$ cat config.mk
export PLATFORM = asap7
export DESIGN_NAME = fetch_stage
export DESIGN_NICKNAME = d
export VERILOG_FILES = /design/src/rtl/cpu_pkg.sv /design/src/rtl/fetch_stage.sv
export SDC_FILE = /design/constraint.sdc
export NUM_CORES = 1
export LEC_CHECK = 0
export BUFFER_PORTS_ARGS = -buffer_cell BUFx2_ASAP7_75t_R
export CORE_UTILIZATION = 52
export CORNER = BC
export CTS_CLUSTER_DIAMETER = 15
export DETAILED_ROUTE_END_ITERATION = 16
export PLACE_DENSITY = 0.81
export SYNTH_ARGS = -nofsm -noshare
export SYNTH_HDL_FRONTEND = slang
export SYNTH_SLANG_ARGS = --single-unit
$ cat constraint.sdc
# times in ps, capacitances in fF
create_clock -name clk -period 170 [get_ports clk]
set_input_delay 34 -clock clk [delete_from_list [all_inputs] [get_ports clk]]
set_output_delay 34 -clock clk [all_outputs]
set_load 1 [all_outputs]
$ cat src/rtl/cpu_pkg.sv
// Shared CPU definitions: opcode/funct encodings, NOP encoding, instruction field layout.
package cpu_pkg;

  localparam logic [1:0] OP_LOAD    = 2'b00;
  localparam logic [1:0] OP_OUT     = 2'b01;
  localparam logic [1:0] OP_SPECIAL = 2'b10;
  localparam logic [1:0] OP_NOP     = 2'b11;

  localparam logic [1:0] FN_ADD = 2'b00;
  localparam logic [1:0] FN_SUB = 2'b01;
  localparam logic [1:0] FN_CMP = 2'b10;
  localparam logic [1:0] FN_JMP = 2'b11;

  // Opcode 11 with all other fields zero: decodes to all-zero control.
  localparam logic [7:0] NOP_INSTR = {OP_NOP, 6'b000000};

  localparam int OPC_HI = 7;
  localparam int OPC_LO = 6;
  localparam int RA_HI  = 5;
  localparam int RA_LO  = 4;
  localparam int RB_HI  = 3;
  localparam int RB_LO  = 2;
  localparam int FN_HI  = 1;
  localparam int FN_LO  = 0;

  // IF/ID pipeline register contents.
  typedef struct packed {
    logic       vld;
    logic [7:0] instr;
    logic [7:0] pc;
  } ifid_t;

endpackage

$ cat src/rtl/fetch_stage.sv
// Instruction fetch and IF/ID register. Synchronous imem (1-cycle latency); the
// memory holds its output while imem_en is low, so stalls simply freeze everything.
module fetch_stage
  import cpu_pkg::*;
#(
  parameter int               PC_W     = 8,
  parameter int               INSTR_W  = 8,
  parameter logic [PC_W-1:0]  RESET_PC = '0
) (
  input  logic               clk,
  input  logic               reset,
  output logic [PC_W-1:0]    imem_addr,
  output logic               imem_en,
  input  logic [INSTR_W-1:0] imem_rdata,
  input  logic               stall,
  input  logic               jump_valid,
  input  logic [PC_W-1:0]    jump_target,
  output logic               id_valid,
  output logic [INSTR_W-1:0] id_instr,
  output logic [PC_W-1:0]    id_pc,
  output logic [1:0]         id_opcode,
  output logic [1:0]         id_funct,
  output logic [1:0]         id_ra,
  output logic [1:0]         id_rb
);

  localparam logic [INSTR_W-1:0] NOP_W = INSTR_W'(NOP_INSTR);

  logic [PC_W-1:0] fetch_pc;
  logic [PC_W-1:0] pend_pc;
  logic            pend_valid;

  // A read is issued only when the pipe advances; jump and stall both suppress it.
  always_comb begin
    imem_addr = fetch_pc;
    imem_en   = !reset && !stall && !jump_valid;
  end

  // Fetch PC, in-flight read tracking and IF/ID register. Jump beats stall.
  always_ff @(posedge clk) begin
    if (reset) begin
      fetch_pc   <= RESET_PC;
      pend_pc    <= '0;
      pend_valid <= 1'b0;
      id_valid   <= 1'b0;
      id_instr   <= NOP_W;
      id_pc      <= '0;
    end else if (jump_valid) begin
      // In-flight word and current IF/ID content are squashed to bubbles.
      fetch_pc   <= jump_target;
      pend_valid <= 1'b0;
      id_valid   <= 1'b0;
      id_instr   <= NOP_W;
    end else if (!stall) begin
      pend_pc    <= fetch_pc;
      pend_valid <= 1'b1;
      fetch_pc   <= fetch_pc + PC_W'(1);
      id_valid   <= pend_valid;
      id_instr   <= pend_valid ? imem_rdata : NOP_W;
      id_pc      <= pend_pc;
    end
  end

  // Split fields are purely combinational views of the IF/ID instruction.
  always_comb begin
    id_opcode = id_instr[OPC_HI:OPC_LO];
    id_ra     = id_instr[RA_HI:RA_LO];
    id_rb     = id_instr[RB_HI:RB_LO];
    id_funct  = id_instr[FN_HI:FN_LO];
  end

endmodule
==> flow_summary.yaml, run 1 <==
hold_path:
  hp-class: "input pin to register"
sta:
  post-route-min-period_ps: 159
  finalHoldViolations: 0
  worst_pin_slew_ps: 51.8
  final.setup.tns_ps: 0
  grt_setup_unrepaired: "no"
  timing.fmax_mhz: 6300
  fin_ws_ps: 11.3
  skew_ps: 3.32
  drv_slew: 0
  relSlewSlack: 0.838
  setup_violations: 0
  finalCritPeriodShare: 0.933
synthesis:
  synth_area_leaders: "DFFHQNx1 43%, OA211x2 10%, NAND2x1 7.9%"
  synthArstFlopShare: 0
  ys_ff_latch: 34
  synth-seq-area-share: 0.427
  yosys.area.top_type: "DFFHQNx1"
  synth_ff_type: "DFFHQNx1"
  syn_nets: 202
  yosysWarnings: 1
  syn_inst: 182
  yosys.area.top_type_share: 0.427
  syn_area_um2: 23.2
  avgSynthCellArea_um2: 0.128
  ys_types: 27
layout:
  final_area_um2: 28.8
  nNetsFinal: 254
  drive_gt1_frac: 0.485
  fill_cells: 230
  area_growth_syn_to_layout_pct: 24.2
  diodes: 0
  final_common_cell: "BUFx2"
  mostFrequentLayoutCells: "59 x BUFx2, 34 x DFFHQNx1, 30 x INVx1"
  seq_area_um2: 9.91
  fin_cells: 283
  multi_input_area_um2: 10.4
clocking:
  cts_buffers: 5
  cts_resized: 0
  h-tree-depth: 2
  clock_path_buffers: 2
  hold_buffers: 0
  cts.sinks: 34
  clk_pin_slew_ps: 24
  cts_tree: "done"
  ctsRootBufferMaster: "BUFx2"
  worstSkewPairLatency_ps: 38
  postCtsSetupBuffers: 0
grt:
  grt_util_all_layers: 0.0686
  grt_max_degree: 19
  grt_overflow: 0
  grt_pass1_wl_um: 658
  grt_pass1_vias: 1532
detailed_routing:
  wire_per_inst_um: 1.41
  firstDrtPassIters: 4
  viasPerCell: 5.92
  drc_errors: 0
  vias: 1674
  drt_iter0_markers: 26
  ant_nets: 0
  wl_um: 400
die:
  initial_core_util: 0.539
  fp-row-count: 24
  die_y_um: 8.68
  die_area_um2: 75.4
  io_pins: 54
  coreArea_um2: 43.0
  die_x_um: 8.68
outcome:
  status: "finished clean"
place:
  dpl-instance-area_um2: 28.0
  preCtsSetupSlack_ps: 14.0
  gp_congestion: 0.488
  io_buffer_count: 53
  dpl.hpwl_um: 312
  numPlacedInstances: 275
power_and_ir_drop:
  p_per_area_nw_per_um2: 21800
  power.leakage_nw: 17.8
  ir_worst_vdd_mv: 4.55
  power_w: 0.000628
critical_path:
  critPathMaxFanout: 7
  endpoint_kind: "output pin"
  path_class: "register to output pin"
  critPathLaunchType: "register"
  crit_required_ps: 136
  worstPathArrival_ps: 125
run:
  cap_violations: 0
-- routing by layer --
metal | wire, um | vias up | global-route usage
M2 | 151 | 850 | 0.136
M6 | 0 | 0 | 0
M3 | 180 | 87 | 0.128
M5 | 34 | 0 | 0.0436
M1 | - | 693 | -
M4 | 33 | 44 | 0.0303
M7 | 0 | - | 0
-- stage by stage --
stage | util | hold slack [ps]
after floorplan | - | 34.8
after global placement | 0.651 | 35.5
after detailed placement | 0.651 | 36.1
after CTS | 0.670 | 7.37
after global routing | 0.670 | 5.62
final | 0.670 | 7.97
-- registers in the layout, summed over array words and instances, names as in the netlist --
name        flops
id_pc           8
pend_valid      1
pend_pc         8
id_instr        8
id_valid        1
imem_addr       8
-- kinds of logic after synthesis --
| group | after synthesis | synth area share |
|---|---|---|
| flip-flops | 34 | 0.427 |
| XOR/XNOR | 2 | 0.0138 |
| AND/OR/NAND/NOR | 55 | 0.215 |
| AO/OA/AOI/OAI | 41 | 0.219 |
| buffers and inverters | 50 | 0.126 |
-- power by group --
group / switching (W) / total (W) / leakage, nW / internal (W)
sequential: 0.0000105 / 0.000327 / 5.45 / 0.000317
combinational: 0.0000464 / 0.000101 / 11.8 / 0.0000542
clock: 0.0000998 / 0.000200 / 0.576 / 0.000101
-- final timing paths --
check	startpoint	end	slack (ps)	cells after the start
worst max-delay path	imem_addr[4]$_SDFFE_PP0P_	imem_addr[4]	11	2
worst min-delay path	jump_target[3]	imem_addr[3]$_SDFFE_PP0P_	8	3
worst max register to register	imem_addr[3]$_SDFFE_PP0P_	imem_addr[6]$_SDFFE_PP0P_	30	4
worst min register to register	pend_valid$_SDFFE_PP0N_	pend_valid$_SDFFE_PP0N_	36	1
-- cell type report --
class                           count  share of cell area
Multi-Input combinational cell     98               0.360
Sequential cell                    34               0.344
Timing Repair Buffer               65               0.175
Tap cell                           48              0.0486
Inverter                           30              0.0455
Clock buffer                        8              0.0273
-- worst max-delay path, cell delays in order, from the launching register on --
cell      delay, ps
DFFHQNx1         56
INVx1            14
BUFx2            16
-- cells in the mapped netlist, types with 2 or more instances --
master	instances
OR3x1	3
AO221x2	2
NAND2x1	21
DFFHQNx1	34
BUFx2	14
BUFx3	5
AO21x1	2
AND2x2	11
AO22x1	8
NOR2x1	10
OA21x2	2
AOI21x1	3
AND3x1	4
INVx1	30
OA211x2	20
XNOR2x2	2
Note: power is estimated with default switching activity, not from simulation.
==> inputs of run 2 (changes only) <==
--- a/config.mk
+++ b/config.mk
@@ -10,7 +10,7 @@
 export CORNER = BC
 export CTS_CLUSTER_DIAMETER = 15
 export DETAILED_ROUTE_END_ITERATION = 16
-export PLACE_DENSITY = 0.81
+export PLACE_DENSITY_LB_ADDON = 0.15
 export SYNTH_ARGS = -nofsm -noshare
 export SYNTH_HDL_FRONTEND = slang
 export SYNTH_SLANG_ARGS = --single-unit
==> constraint.sdc (replaced) <==
# times in ps, capacitances in fF
create_clock -name clk -period 155 [get_ports clk]
set_input_delay 31 -clock clk [delete_from_list [all_inputs] [get_ports clk]]
set_output_delay 31 -clock clk [all_outputs]
set_load 1 [all_outputs]
==> flow_summary.yaml, run 2 (synthesis results as in run 1) <==
power_and_ir_drop:
  power.leakage_nw: 18.5
  power_w: 0.000697
  ir_worst_vdd_mv: 4.46
  p_per_area_nw_per_um2: 23700
layout:
  drive_gt1_frac: 0.504
  diodes: 0
  mostFrequentLayoutCells: "59 x BUFx2, 34 x DFFHQNx1, 29 x INVx1"
  fill_cells: 265
  fin_cells: 290
  finish.utilization: 0.683
  area_growth_syn_to_layout_pct: 26.6
  final_common_cell: "BUFx2"
  nNetsFinal: 261
  final_area_um2: 29.4
sta:
  skew_ps: 2.80
  finalCritPeriodShare: 0.970
  setup_violations: 0
  worst_pin_slew_ps: 60.0
  relSlewSlack: 0.812
  drv_slew: 0
  finalHoldViolations: 0
  post-route-min-period_ps: 150
  timing.fmax_mhz: 6650
  final.setup.tns_ps: 0
  grt_setup_unrepaired: "no"
clocking:
  cts_buffers: 5
  h-tree-depth: 2
  cts_tree: "done"
  clock_path_buffers: 2
  clk_pin_slew_ps: 23
  ctsRootBufferMaster: "BUFx2"
  worstSkewPairLatency_ps: 37
  hold_buffers: 0
  cts.sinks: 34
grt:
  grt_max_degree: 18
  grt_pass1_vias: 1702
  grt_util_all_layers: 0.0734
  grt_pass1_wl_um: 720
  grt_overflow: 0
critical_path:
  r2r-end: "imem_addr[6]$_SDFFE_PP0P_"
  cp-startpoint: "imem_addr[2]$_SDFFE_PP0P_"
  worstPathArrival_ps: 180
  slowest_stage: "DFFHQNx1"
  r2r_slack_ps: 5
  reg2reg_from: "imem_addr[2]$_SDFFE_PP0P_"
  cp_cell_sequence: "BUFx3, OR5x1, BUFx3, NOR2x1, AO221x2"
  crit_required_ps: 185
  endpoint_kind: "register"
  critPathMaxFanout: 4
  critPathMostFrequentCell: "BUFx3"
  cpPeakStageDelay_ps: 41
  critPathLaunchType: "register"
  path_class: "register to register"
  r2r_cells: 5
run:
  cap_violations: 0
die:
  fp-row-count: 24
  die_area_um2: 75.4
  initial_core_util: 0.539
  coreArea_um2: 43.0
  die_x_um: 8.68
  die_y_um: 8.68
  io_pins: 54
place:
  dpl.hpwl_um: 344
  dpl-instance-area_um2: 28.2
  gp_congestion: 0.508
  numPlacedInstances: 277
  io_buffer_count: 53
detailed_routing:
  drc_errors: 0
  wl_um: 432
  drt_iter0_markers: 12
  wire_per_inst_um: 1.49
  vias: 1719
  ant_nets: 0
  viasPerCell: 5.93
  firstDrtPassIters: 3
outcome:
  status: "finished clean"
hold_path:
  worstHoldEndpoint: "imem_addr[1]$_SDFFE_PP0P_"
  min_path_cells: 3
  min_from: "jump_target[1]"
  hp-class: "input pin to register"
[run 2: worst max path at each step]
stage | to | slack, ps | depth (start not counted)
after floorplan | imem_en | 2 | 4
after global placement | imem_addr[5]$_SDFFE_PP0P_ | 6 | 5
after detailed placement | imem_addr[6]$_SDFFE_PP0P_ | 4 | 5
after CTS | imem_addr[0] | 0.3 | 3
after global routing | imem_addr[2] | 0.04 | 3
final | imem_addr[6]$_SDFFE_PP0P_ | 5 | 5
[run 2: power breakdown]
| group | internal [W] | total (W) | switching [W] |
|---|---|---|---|
| logic | 0.0000643 | 0.000118 | 0.0000536 |
| registers | 0.000348 | 0.000358 | 0.0000107 |
| clock network | 0.000110 | 0.000221 | 0.000111 |
[run 2: final cells by class]
cell class | instances | area, um2 | share of cell area
well taps | 48 | 1.40 | 0.0476
multi-input cells | 98 | 10.4 | 0.353
clock buffers | 8 | 0.787 | 0.0268
repair buffers | 72 | 5.58 | 0.190
inverters | 30 | 1.33 | 0.0451
flip-flops and latches | 34 | 9.91 | 0.337
[run 2: worst max-delay path, delay by kind of cell, from the launching register on]
kind                   cells  cell delay [ps]
AO/OA/AOI/OAI              1               20
flip-flops                 1               41
buffers and inverters      2               36
AND/OR/NAND/NOR            2               46
[run 2: per-layer routing]
layer | track usage | wire length, um | share of wire | up-vias
M6 | 0 | 0 | 0 | 0
M5 | 0.0345 | 31 | 0.072 | 0
M4 | 0.0324 | 41 | 0.095 | 40
M1 | - | - | - | 707
M2 | 0.140 | 152 | 0.35 | 867
M3 | 0.152 | 208 | 0.48 | 105
M7 | 0 | 0 | 0 | -
[run 2: per-stage QoR]
stage                     setup WS [ps]  hold WS, ps
after global placement             5.95         35.5
after detailed placement           3.65         35.9
after global routing             0.0380         3.55
final                              4.60         5.05
after CTS                         0.345         4.49
after floorplan                    1.51         33.2
[run 2: what timing repair did]
item	CTS	global route
endpoints found under the setup margin	0	4
resized for setup	0	1
setup buffers	0	5
==> inputs of run 3 (changes only) <==
==> constraint.sdc (replaced) <==
# times in ps, capacitances in fF
create_clock -name clk -period 155 [get_ports clk]
set_input_delay 7.75 -clock clk [delete_from_list [all_inputs] [get_ports clk]]
set_output_delay 7.75 -clock clk [all_outputs]
set_load 1 [all_outputs]
==> flow_summary.yaml, run 3 (synthesis results as in run 1) <==
outcome:
  status: "finished clean"
clocking:
  clk_pin_slew_ps: 24
  ctsRootBufferMaster: "BUFx2"
  cts_buffers: 5
  worstSkewPairLatency_ps: 37
  cts_tree: "done"
  cts.sinks: 34
  h-tree-depth: 2
  postCtsSetupBuffers: 0
  clock_path_buffers: 2
  hold_buffers: 20
  cts_resized: 0
grt:
  grt_pass1_vias: 1704
  grt_pass1_wl_um: 705
  grt_util_all_layers: 0.0721
  grt_max_degree: 19
  grt_overflow: 0
sta:
  grt_setup_unrepaired: "no"
  post-route-min-period_ps: 136
  setup_violations: 0
  finalHoldViolations: 0
  drv_slew: 0
  final.setup.tns_ps: 0
  finalCritPeriodShare: 0.878
  skew_ps: 3.10
  fin_ws_ps: 18.9
  relSlewSlack: 0.803
  hold_ws_ps: 2.26
  timing.fmax_mhz: 7350
  worst_pin_slew_ps: 63.0
detailed_routing:
  viasPerCell: 5.71
  drc_errors: 0
  wire_per_inst_um: 1.38
  drt_iter0_markers: 23
  wl_m2_um: 151
  wl_m4_um: 31
  ant_nets: 0
  m3_length_um: 211
  topRoutingLayerUsed: "M5"
  wl_um: 420
  firstDrtPassIters: 3
  vias: 1736
hold_path:
  hp-class: "input pin to register"
place:
  dpl-instance-area_um2: 27.8
  dpl.hpwl_um: 326
  io_buffer_count: 53
  preCtsSetupSlack_ps: 16.8
  gp_congestion: 0.511
critical_path:
  critPathLaunchType: "register"
  worstPathArrival_ps: 168
  cp_cell_sequence: "OR5x1, BUFx3, NOR2x1, AO221x2"
  cpPeakStageDelay_ps: 41
  slowest_stage: "OR5x1"
  critPathMaxFanout: 4
  path_class: "register to register"
  endpoint_kind: "register"
  crit_required_ps: 187
layout:
  final_area_um2: 30.2
  area_growth_syn_to_layout_pct: 30.2
  diodes: 0
  final_common_cell: "BUFx2"
  mostFrequentLayoutCells: "81 x BUFx2, 34 x DFFHQNx1, 30 x INVx1"
  drive_gt1_frac: 0.527
  nNetsFinal: 275
  fill_cells: 237
die:
  die_x_um: 8.68
  coreArea_um2: 43.0
  die_area_um2: 75.4
  initial_core_util: 0.539
  fp-row-count: 24
  die_y_um: 8.68
  io_pins: 54
power_and_ir_drop:
  power.leakage_nw: 18.7
  power_w: 0.000700
  ir_worst_vdd_mv: 5.72
  p_per_area_nw_per_um2: 23100
run:
  cap_violations: 0
run 3: cell types whose count changed in the layout (fill, tap and decap cells not counted), sizes merged:
cell	before	now
BUF	80	94
run 3: stage by stage:
step | util | instances
after floorplan | - | 182
after CTS | 0.699 | 302
final | 0.702 | 304
after detailed placement | 0.647 | 274
after global placement | 0.647 | 274
after global routing | 0.702 | 304
run 3: layout make-up:
cell class | count | area, um2 | share of cell area
Tap cell | 48 | 1.40 | 0.0463
Inverter | 30 | 1.31 | 0.0434
Multi-Input combinational cell | 98 | 10.4 | 0.343
Timing Repair Buffer | 86 | 6.43 | 0.213
Sequential cell | 34 | 9.91 | 0.328
Clock buffer | 8 | 0.787 | 0.0260
run 3: path summary, 6_finish.rpt:
kind | slack, ps | start | depth (start not counted) | to
worst max-delay path | 19 | imem_addr[3]$_SDFFE_PP0P_ | 4 | imem_addr[5]$_SDFFE_PP0P_
worst min-delay path | 2 | reset | 4 | imem_addr[3]$_SDFFE_PP0P_
worst max register to register | 19 | imem_addr[3]$_SDFFE_PP0P_ | 4 | imem_addr[5]$_SDFFE_PP0P_
worst min register to register | 36 | pend_valid$_SDFFE_PP0N_ | 1 | pend_valid$_SDFFE_PP0N_
run 3: worst max-delay path: cells and delay by family (launching register included):
family | cells | cell delay [ps]
and+or+nand+nor | 2 | 49
DFF | 1 | 41
AOI/OAI and AO/OA | 1 | 21
buffers and inverters | 1 | 20
run 3: where the power goes:
group	internal, W	switching, W	total (W)
logic	0.0000673	0.0000545	0.000122
registers	0.000348	0.0000106	0.000358
clock network	0.000110	0.000109	0.000220
run 3: layer usage:
layer	up-vias	track usage
M1	735	-
M2	870	0.138
M3	92	0.146
M4	39	0.0281
M5	0	0.0413
M6	0	0
M7	-	0
